$ cat config.mk
export PLATFORM = asap7
export DESIGN_NAME = sd_ramdisk
export DESIGN_NICKNAME = d
export VERILOG_FILES = /design/src/rtl/sd_ramdisk.sv
export SDC_FILE = /design/constraint.sdc
export NUM_CORES = 1
export LEC_CHECK = 0
export BUFFER_PORTS_ARGS = -buffer_cell BUFx2_ASAP7_75t_R
export CORE_MARGIN = 1
export CORE_UTILIZATION = 40
export CORNER = BC
export DETAILED_ROUTE_END_ITERATION = 8
export PLACE_DENSITY = 0.64
export SYNTH_ARGS = -nofsm -noshare
export SYNTH_HDL_FRONTEND = slang
export SYNTH_SLANG_ARGS = --single-unit
$ cat constraint.sdc
# times in ps, capacitances in fF
create_clock -name clk_sys -period 240 [get_ports clk_sys]
set_input_delay 12 -clock clk_sys [delete_from_list [all_inputs] [get_ports clk_sys]]
set_output_delay 12 -clock clk_sys [all_outputs]
set_load 5 [all_outputs]
$ cat src/rtl/sd_ramdisk.sv
// Serves 512-byte SD sectors out of an SDRAM disk image.
// Define SD_RAMDISK_WP_EN to make the image write-protected.
module sd_ramdisk #(
    parameter logic [22:0] IMG_BASE    = 23'h600000,
    parameter logic [31:0] MAX_SECTORS = 32'd1440
) (
    input  logic        clk_sys,
    input  logic        reset_n,
    input  logic [31:0] sd_lba,
    input  logic        sd_rd,
    input  logic        sd_wr,
    output logic        sd_ack,
    output logic [8:0]  sd_buff_addr,
    output logic [7:0]  sd_buff_dout,
    input  logic [7:0]  sd_buff_din,
    output logic        sd_buff_wr,
    output logic [22:0] mem_addr,
    output logic        mem_rd,
    output logic        mem_wr,
    input  logic [7:0]  mem_din,
    output logic [7:0]  mem_dout,
    input  logic        mem_ready
);

    typedef enum logic [2:0] {
        IDLE, RD_REQ, RD_PUT, WR_FETCH, WR_REQ, NEXT, DONE
    } state_t;

    state_t      state;
    logic [31:0] lba;
    logic        is_rd;
    logic        fetch_dly;
    logic        rd_oor;
    logic        wr_block;

    assign rd_oor = (lba >= MAX_SECTORS);

`ifdef SD_RAMDISK_WP_EN
    assign wr_block = 1'b1;
`else
    assign wr_block = rd_oor;
`endif

    // Only lba[13:0] reaches the 23-bit SDRAM address space.
    assign mem_addr = IMG_BASE + {lba[13:0], 9'b0} + {14'b0, sd_buff_addr};

    always_ff @(posedge clk_sys or negedge reset_n) begin
        if (!reset_n) begin
            state        <= IDLE;
            lba          <= '0;
            is_rd        <= 1'b0;
            fetch_dly    <= 1'b0;
            sd_ack       <= 1'b0;
            sd_buff_addr <= '0;
            sd_buff_dout <= 8'h00;
            sd_buff_wr   <= 1'b0;
            mem_rd       <= 1'b0;
            mem_wr       <= 1'b0;
            mem_dout     <= 8'h00;
        end else begin
            unique case (state)
                IDLE: begin
                    if (sd_rd) begin
                        lba    <= sd_lba;
                        sd_ack <= 1'b1;
                        is_rd  <= 1'b1;
                        state  <= RD_REQ;
                    end else if (sd_wr) begin
                        lba    <= sd_lba;
                        sd_ack <= 1'b1;
                        is_rd  <= 1'b0;
                        state  <= WR_FETCH;
                    end
                end
                RD_REQ: begin
                    if (rd_oor) begin
                        sd_buff_dout <= 8'hFF;
                        sd_buff_wr   <= 1'b1;
                        state        <= RD_PUT;
                    end else if (mem_rd && mem_ready) begin
                        mem_rd       <= 1'b0;
                        sd_buff_dout <= mem_din;
                        sd_buff_wr   <= 1'b1;
                        state        <= RD_PUT;
                    end else begin
                        mem_rd <= 1'b1;
                    end
                end
                RD_PUT: begin
                    sd_buff_wr <= 1'b0;
                    state      <= NEXT;
                end
                // The buffer answers one cycle after the address moves.
                WR_FETCH: begin
                    if (!fetch_dly) begin
                        fetch_dly <= 1'b1;
                    end else begin
                        fetch_dly <= 1'b0;
                        mem_dout  <= sd_buff_din;
                        mem_wr    <= !wr_block;
                        state     <= WR_REQ;
                    end
                end
                WR_REQ: begin
                    if (wr_block) begin
                        state <= NEXT;
                    end else if (mem_wr && mem_ready) begin
                        mem_wr <= 1'b0;
                        state  <= NEXT;
                    end
                end
                NEXT: begin
                    if (sd_buff_addr == 9'd511) begin
                        state <= DONE;
                    end else begin
                        sd_buff_addr <= sd_buff_addr + 9'd1;
                        state        <= is_rd ? RD_REQ : WR_FETCH;
                    end
                end
                DONE: begin
                    sd_ack       <= 1'b0;
                    sd_buff_addr <= '0;
                    if (!sd_rd && !sd_wr) state <= IDLE;
                end
                default: state <= IDLE;
            endcase
        end
    end

endmodule

# After elaboration in Yosys (flattened, before gate mapping)
# Cells that the tools add are included.
[totals]
regBits = 66
inputBits = 53
elab_cells = 84
[op_classes]
n_addsub = 3
order_cmp = 1
n_eq_ne = 15
muxes = 31
bitwise_logic = 1
n_reduce_logical = 22
[op_table]
columns = ["op", "n"]
rows = [
  ["$mux 32", 2],
  ["$ge 32x11->1 const B", 1],
  ["$mux 3", 9],
  ["$add 23x23->23 const A", 1],
  ["$add 23x9->23", 1],
  ["$pmux 3 s7", 1],
  ["$pmux 9 s2", 1],
  ["$mux 8", 2],
  ["$reduce_and 2->1", 7],
  ["$reduce_bool 2->1", 6],
  ["$mux 1", 11],
  ["$ne 2x2->1 const B", 5],
  ["$add 9x1->9 const B", 1],
  ["$eq 3x3->1 const B", 3],
  ["$eq 9x9->1 const B", 1],
  ["$mux 9", 1],
  ["$ne 3x3->1 const B", 3],
  ["$eq 3x2->1 const B", 2],
  ["$pmux 1 s2", 3],
  ["$reduce_and 5->1", 1],
  ["$reduce_and 4->1", 1],
  ["$eq 3x1->1 const B", 1],
  ["$logic_and 1x1->1", 3],
  ["$logic_not 1->1", 3],
  ["3 further kinds", 3],
]

# Longest topological paths before layout
# Gate-level depths: netlist of the first run.
[depth]
depth_word = 4
mapped_depth = 7
depth_no_buf = 6

# Least setup slack after synthesis of the first run
# No wires, ideal clock.
[synth_path]
path_type = "register to register"
start = "reg sd_buff_addr[1]"
end = "reg sd_buff_addr[3]"
arrival_time_ps = 209.1
required_time_ps = 225.4
slack_ps = 16.3
stages_incl_launch_ff = 7
n_path_buf = 0
period_less_slack_ps = 223.7
cell_sequence = "DFFASRHQNx1 OR4x1 OR3x2 OAI21x1 OR4x2 XNOR2x1 AND2x4"
[synth_between]
elab_chain_cells = 3
[synth_rtl]
columns = ["item", "line", "rtl"]
rows = [
  ["start, declared", "13", "output logic [8:0] sd_buff_addr,"],
  ["start signal, assigned", "116", "sd_buff_addr <= sd_buff_addr + 9'd1;"],
  ["$add 9x1->9 / $eq 9x9->1 (equally long branches)", "116, 113", ""],
  ["$mux 9 / $ne 2x2->1 (equally long branches)", "--", ""],
  ["$pmux 9 s2 / $reduce_and 2->1 (equally long branches)", "--", ""],
]
# Several ways; a longest one is shown, not always the timed one. The select of a mux whose other input is x is not followed.
# A chain may end at the register's enable or synchronous reset.

# Worst setup path after layout of the first run
[layout_path]
start = "reg sd_buff_addr[0]"
end = "reg sd_buff_addr[3]"
# The elaborated chain is that of the path after synthesis.

==> results of run 1 <==
power by group:
part,switching [mW],internal (mW)
sequential,0.144,0.616
combinational,0.572,0.528
clock,0.141,0.180
cells by family (layout without fill, tap and decap cells):
family	after synthesis	in the layout	share of synthesized area [%]
flops	66	66	51.94
simple gates	98	98	18.95
buf+inv	83	299	9.564
compound gates	85	85	17.77
other cells	1	66	0.09080
xor+xnor	5	5	1.695
layout make-up:
cell class	count	share of cell area [%]
flip-flops and latches	66	35.62
multi-input cells	188	26.34
repair buffers	234	24.91
tie cells	66	4.110
well taps	80	3.321
inverters	50	3.113
clock buffers	14	2.491
clock inverters	1	0.1038
cell usage after synthesis, drive strengths merged:
library cell,number,area (um^2)
AND2,9,0.8456
AND3,6,0.6415
AND4,6,0.6124
AND5,4,0.4666
AO21,52,4.549
AO211,1,0.2333
AO221,2,0.3062
AO31,1,0.2333
AO32,1,0.1166
AOI21,5,0.5832
AOI211,1,0.1750
BUF,33,2.420
DFFASRHQN,66,25.02
INV,50,2.187
NAND2,15,1.312
NOR2,43,3.762
OA21,14,1.429
OA211,4,0.4666
OAI21,4,0.4666
OR2,1,0.08748
OR3,8,0.7582
OR4,6,0.6415
TIEHI,1,0.04374
XNOR2,4,0.6561
XOR2,1,0.1604
worst paths after layout:
path / slack [ps] / depth (start not counted) / end
worst max-delay path: 17 / 6 / sd_buff_addr[3]
worst min-delay path: 2 / 4 / lba[27]
worst max register to register: 17 / 6 / sd_buff_addr[3]
worst min register to register: 47 / 1 / sd_buff_addr[8]
max in group asynchronous: 163 / 4 / state[2]
min in group asynchronous: 10 / 3 / sd_buff_addr[1]
critical path, stage by stage (launching register included):
cell and delay, ps:
DFFASRHQNx1_ASAP7_75t_R 45, OR4x1_ASAP7_75t_R 35, OR3x2_ASAP7_75t_R 35, OAI21x1_ASAP7_75t_R 36, OR4x2_ASAP7_75t_R 26, XNOR2x1_ASAP7_75t_R 16, AND2x4_ASAP7_75t_R 15
sequential cells by signal, indices dropped and copies added, names as in the netlist:
register and flops:
fetch_dly 1, is_rd 1, lba 32, mem_dout 8, mem_rd 1, mem_wr 1
sd_ack 1, sd_buff_addr 9, sd_buff_dout 8, sd_buff_wr 1, state 3
per-layer routing:
layer  routed length, um  share of wire, %  vias to the layer above
M7                     0                 0                        -
M6                     0                 0                        0
M5                    52               4.9                        0
M4                    97               9.2                       68
M3                   536                51                      214
M2                   366                35                     2070
M1                     -                 -                     1566
timing repair:
| action | 4_1_cts | 5_1_grt |
|---|---|---|
| hold buffers | 109 | 11 |
| endpoints found under the hold margin | 83 | 11 |
| resized for setup | 0 | 0 |
through the flow:
step	instances	total power, mW	hold slack [ps]	util, %	instance area, um^2
global placement	564	1.785	26.70	50.66	59.68
floorplan	403	1.612	-4.904	-	51.02
CTS	688	2.184	0.0005551	58.95	69.44
finish	699	2.181	1.886	59.63	70.25
detailed placement	564	1.793	26.85	50.66	59.68
global route	699	2.263	0.005336	59.63	70.25
==> summary.txt, run 1 <==
GRT
  – Maximum number of pins on one net before global-route repair: 36
  – Global Route M2 Usage: 15.91%
  – Global routing usage on M3: 16.17%
  – Number of global-route vias before repair: 3862
  – Gr ovfl total: 0
  – M4 track demand over resource: 3.039%
  – Wire length of the first global-routing pass: 1700 um
  – Layer carrying the most global-route usage: M3
  – GRT Resource Usage Total: 7.806%

CTS
  – Post-CTS Repair Setup Buffers: 0
  – Clock-pin transition on the worst setup and hold timing paths: 15 ps
  – Max Buffers Root-to-Sink: 2
  – Clock sink total: 66
  – Clock tree from TritonCTS: done
  – CTS Buf Count: 9
  – Worst-skew pair later-pin latency: 46 ps
  – H-Tree Level Count: 3
  – Clock root buffer: BUFx4_ASAP7_75t_R

Critical path
  – Worst Path Required: 273 ps
  – Critical Path Source: sd_buff_addr[0]
  – Data arrival time of the critical path: 256 ps
  – Category of the worst setup path launch point: flip-flop
  – Maximum net fanout on the critical path: 10
  – Classification of the worst setup path: flip-flop to flip-flop
  – Crit. End Element: flip-flop
  – Startpoint of the lowest-slack register-to-register path: sd_buff_addr[0]

Timing
  – Final worst clock skew: 3.505 ps
  – Shortest period the worst path allows: 223.1 ps
  – Transition time at the pin with the least slew margin: 117.2 ps
  – Number of setup violations in the final report: 0
  – Post-route fraction of the period consumed by the critical path: 92.95%
  – Max Clock Freq: 4483 MHz
  – Final Slew Violations: 0
  – Worst relative slew slack: 63.39%
  – Final WS setup: 16.92 ps
  – RSZ-0062 raised after global routing: no
  – Post-Route Setup TNS: 0 ps
  – Final Hold Viols: 0

Drt
  – Remaining design rule violation count: 0
  – Residual antenna-violating net count after detailed routing: 0
  – WL/cell: 1.505 um
  – Total number of vias: 3918
  – DRC violation total after the first TritonRoute iteration: 105
  – Vias per Instance: 5.605
  – Total length of routed wires: 1052 um
  – Detailed-router iteration count before antenna repair: 4

Cells and area
  – Sequential Area: 25.02 um^2
  – N_diodes: 0
  – Number of nets in the layout: 668
  – Area overhead of the layout relative to synthesis: 45.82%
  – Multi-input gate area in the final layout: 18.50 um^2
  – Leading cell type in the layout, fill and taps excluded: BUFx2_ASAP7_75t_R
  – Most used cells in the layout excluding fill and tap cells: 225 x BUFx2_ASAP7_75t_R, 66 x DFFASRHQNx1_ASAP7_75t_R, 66 x TIEHIx1_ASAP7_75t_R
  – Fraction of final layout cells with drive strength greater than 1: 46.69%
  – Final-layout fill cell count: 638

Power and ir drop
  – Max rail drop VDD: 12.78 mV
  – Pwr dens: 31050 nW/um^2
  – Leak Pwr: 35.00 nW

Yosys
  – Sequential share of the synthesized area: 51.94%
  – Number of storage elements in the synthesis netlist: 66
  – Warning count from the yosys run: 1
  – Syn Std Cell Area: 48.17 um^2
  – Mean Syn Cell Area: 0.1425 um^2
  – Count of unique library cells instantiated by Yosys: 33
  – Syn Inst Count: 338

Floorplanning
  – Core box area: 117.8 um^2
  – Die W: 12.97 um
  – Chip Height: 12.97 um
  – Cell Rows: 40
  – Initial core utilization: 40.89%
  – Top-level port count: 105
  – Area of the die: 168.3 um^2

Status
  – Run status: finished clean

Placement
  – Worst setup slack before clock tree synthesis: 20.18 ps
  – GP Congestion: 0.5343
  – Quantity of I/O buffers inserted on ports: 104
  – DP HPWL: 728.2 um

Hold path
  – Kind of path behind the tightest hold check: input port to flip-flop
  – Hold Startpoint: sd_lba[27]

Flow run
  – Max capacitance violation total: 0
(Power assumes the default switching activity.)
==> run 2: changes to the inputs <==
BUFFER_PORTS_ARGS = -buffer_cell BUFx4_ASAP7_75t_R   (was -buffer_cell BUFx2_ASAP7_75t_R)
==> summary.txt, run 2 (synthesized netlist as in run 1, its figures left out) <==
CTS
  – Clock-pin transition on the worst setup and hold timing paths: 14 ps (was 15 ps)
  – Clock root buffer: BUFx4_ASAP7_75t_R (unchanged)
  – Post-cts resize count: 0 (unchanged)
  – H-Tree Level Count: 3 (unchanged)
  – Worst-skew pair later-pin latency: 45 ps (was 46 ps)
  – Clock tree from TritonCTS: done (unchanged)
  – CTS Buf Count: 9 (unchanged)
  – Max Buffers Root-to-Sink: 2 (unchanged)
  – Post-CTS Repair Setup Buffers: 0 (unchanged)
  – Clock sink total: 66 (unchanged)

Placement
  – Placed cell area: 62.50 um^2 (was 59.68 um^2)
  – Number of placed cells counting well taps: 563 (was 564)
  – Quantity of I/O buffers inserted on ports: 104 (unchanged)
  – DP HPWL: 712.4 um (was 728.2 um)
  – Worst setup slack before clock tree synthesis: 19.34 ps (was 20.18 ps)
  – GP Congestion: 0.5242 (was 0.5343)

Power and ir drop
  – Leak Pwr: 37.35 nW (was 35.00 nW)
  – Switching share of power: 38.84% (was 39.30%)
  – P_int: 1.317 mW (was 1.324 mW)
  – Switching power of the nets: 0.8362 mW (was 0.8571 mW)
  – Combinational share of power: 52.5% (was 50.4%)
  – Pwr dens: 30250 nW/um^2 (was 31050 nW/um^2)
  – Sequential cell fraction of total power: 35.3% (was 34.8%)
  – Max rail drop VDD: 12.73 mV (was 12.78 mV)
  – Post-route total power: 2.153 mW (was 2.181 mW)
  – Portion of total power attributed to the clock network: 12.2% (was 14.8%)

Drt
  – Detailed-router iteration count before antenna repair: 4 (unchanged)
  – Routed wire length on M4: 78 um (was 97 um)
  – Total number of vias: 3841 (was 3918)
  – Residual antenna-violating net count after detailed routing: 0 (unchanged)
  – DRC violation total after the first TritonRoute iteration: 115 (was 105)
  – M3 wire length: 502 um (was 536 um)
  – Remaining design rule violation count: 0 (unchanged)
  – Total length of routed wires: 999 um (was 1052 um)
  – WL/cell: 1.476 um (was 1.505 um)
  – Vias per Instance: 5.674 (was 5.605)
  – Post-route M2 wirelength: 368 um (was 366 um)

Timing
  – Hold slack final: 2.187 ps (was 1.886 ps)
  – Transition time at the pin with the least slew margin: 127.2 ps (was 117.2 ps)
  – Shortest period the worst path allows: 222.1 ps (was 223.1 ps)
  – Number of setup violations in the final report: 0 (unchanged)
  – Final WS setup: 17.93 ps (was 16.92 ps)
  – Max Clock Freq: 4503 MHz (was 4483 MHz)
  – Final Hold Viols: 0 (unchanged)
  – Final Slew Violations: 0 (unchanged)
  – Final worst clock skew: 2.429 ps (was 3.505 ps)
  – Worst relative slew slack: 60.25% (was 63.39%)
  – Post-route fraction of the period consumed by the critical path: 92.53% (was 92.95%)
  – Post-Route Setup TNS: 0 ps (unchanged)
  – RSZ-0062 raised after global routing: no (unchanged)

Critical path
  – Max stage delay on crit path: 44 ps (was 45 ps)
  – Critical Path Source: sd_buff_addr[3] (was sd_buff_addr[0])
  – Cells along the critical path: OR4x1 > OR3x2 > OAI21x1 > OR4x2 > XNOR2x1 > AND2x4 (unchanged)
  – Classification of the worst setup path: flip-flop to flip-flop (unchanged)
  – Startpoint of the lowest-slack register-to-register path: sd_buff_addr[3] (was sd_buff_addr[0])
  – Crit. End Element: flip-flop (unchanged)
  – Cell with the largest stage delay on the worst path: DFFASRHQNx1_ASAP7_75t_R (unchanged)
  – Data arrival time of the critical path: 256 ps (about the same)
  – Worst Path Required: 273 ps (about the same)
  – Worst Reg2Reg Path Length in Cells: 6 (unchanged)
  – Maximum net fanout on the critical path: 10 (unchanged)
  – Category of the worst setup path launch point: flip-flop (unchanged)

Floorplanning
  – Chip Height: 12.97 um (unchanged)
  – Area of the die: 168.3 um^2 (unchanged)
  – Core box area: 117.8 um^2 (unchanged)
  – Die W: 12.97 um (unchanged)
  – Cell Rows: 40 (unchanged)
  – Top-level port count: 105 (unchanged)
  – Initial core utilization: 40.89% (unchanged)

Cells and area
  – Most flop-heavy register: lba (unchanged)
  – Layout Cells excl Fill: 677 (was 699)
  – Total non-filler cell area in the finished layout: 71.18 um^2 (was 70.25 um^2)
  – Fraction of final layout cells with drive strength greater than 1: 44.72% (was 46.69%)
  – Max FFs per register: 32 (unchanged)
  – Number of nets in the layout: 647 (was 668)
  – Leading cell type in the layout, fill and taps excluded: BUFx4_ASAP7_75t_R (was BUFx2_ASAP7_75t_R)
  – Final-layout fill cell count: 648 (was 638)
  – Area overhead of the layout relative to synthesis: 47.76% (was 45.82%)
  – N_diodes: 0 (unchanged)
  – Final core occ: 60.42% (was 59.63%)
  – Most used cells in the layout excluding fill and tap cells: 113 x BUFx4_ASAP7_75t_R, 104 x BUFx2_ASAP7_75t_R, 66 x DFFASRHQNx1_ASAP7_75t_R, 66 x TIEHIx1_ASAP7_75t_R, 52 x AO21x1_ASAP7_75t_R (was 225 x BUFx2_ASAP7_75t_R, 66 x DFFASRHQNx1_ASAP7_75t_R, 66 x TIEHIx1_ASAP7_75t_R)
  – Biggest regs: lba: 32 flops, sd_buff_addr: 9 flops (unchanged)

GRT
  – Number of global-route vias before repair: 3830 (was 3862)
  – Wire length of the first global-routing pass: 1682 um (was 1700 um)
  – Maximum number of pins on one net before global-route repair: 67 (was 36)
  – Gr ovfl total: 0 (unchanged)
  – GRT Resource Usage Total: 7.580% (was 7.806%)

Flow run
  – Max capacitance violation total: 0 (unchanged)

Hold path
  – Hold Startpoint: sd_wr (was sd_lba[27])
  – Kind of path behind the tightest hold check: input port to flip-flop (unchanged)
  – Cells on Worst Hold Path: 4 (unchanged)

Status
  – Run status: finished clean (unchanged)
## run 2: cell types whose count changed in the layout (fill, tap and decap cells not counted), moves of 2 or more
cell                delta
BUFx4_ASAP7_75t_R    +104
BUFx8_ASAP7_75t_R      -2
BUFx2_ASAP7_75t_R    -121
BUFx6f_ASAP7_75t_R     -2
## run 2: path summary, 6_finish.rpt
kind                              endpoint  slack [ps]
setup / recovery           sd_buff_addr[3]          18
hold / removal                       is_rd           2
setup reg to reg           sd_buff_addr[3]          18
hold reg to reg            sd_buff_addr[8]          47
max in group asynchronous          lba[10]         198
min in group asynchronous  sd_buff_addr[4]           9
## run 2: power groups by stage
stage	Combinational [mW]	Sequential, mW	Clock, mW
finish	1.13	0.759	0.263
global route	1.18	0.771	0.280
CTS	1.14	0.759	0.268
detailed placement	1.09	0.768	0
global placement	1.09	0.767	0
floorplan	0.861	0.750	0
## run 2: area by class of cell
class	instances	area (um^2)	share of cell area [%]
Clock buffer	14	1.385	1.946
Multi-Input combinational cell	188	18.50	25.99
Tap cell	80	2.333	3.277
Tie cell	66	2.887	4.056
Inverter	50	2.187	3.073
Timing Repair Buffer	213	18.87	26.51
Sequential cell	66	25.02	35.15
## run 2: what timing repair did
action	in CTS	in global routing
endpoints found under the setup margin	0	0
endpoints found under the hold margin	114	5
hold buffers	98	2
## run 2: worst max-delay path: cells and delay by family, from the launching register on
family / cells / cell delay (ps)
and+or+nand+nor: 4 / 113
AOI/OAI and AO/OA: 1 / 35
DFF: 1 / 44
xor gates and xnor gates: 1 / 16
## run 2: layer usage
metal / global-route usage [%] / part of all wire, % / vias to the layer above
M1: - / - / 1523
M2: 15.31 / 37 / 2069
M3: 15.79 / 50 / 181
M4: 2.895 / 7.8 / 68
M5: 3.262 / 4.9 / 0
M6: 0 / 0 / 0
M7: 0 / 0 / -
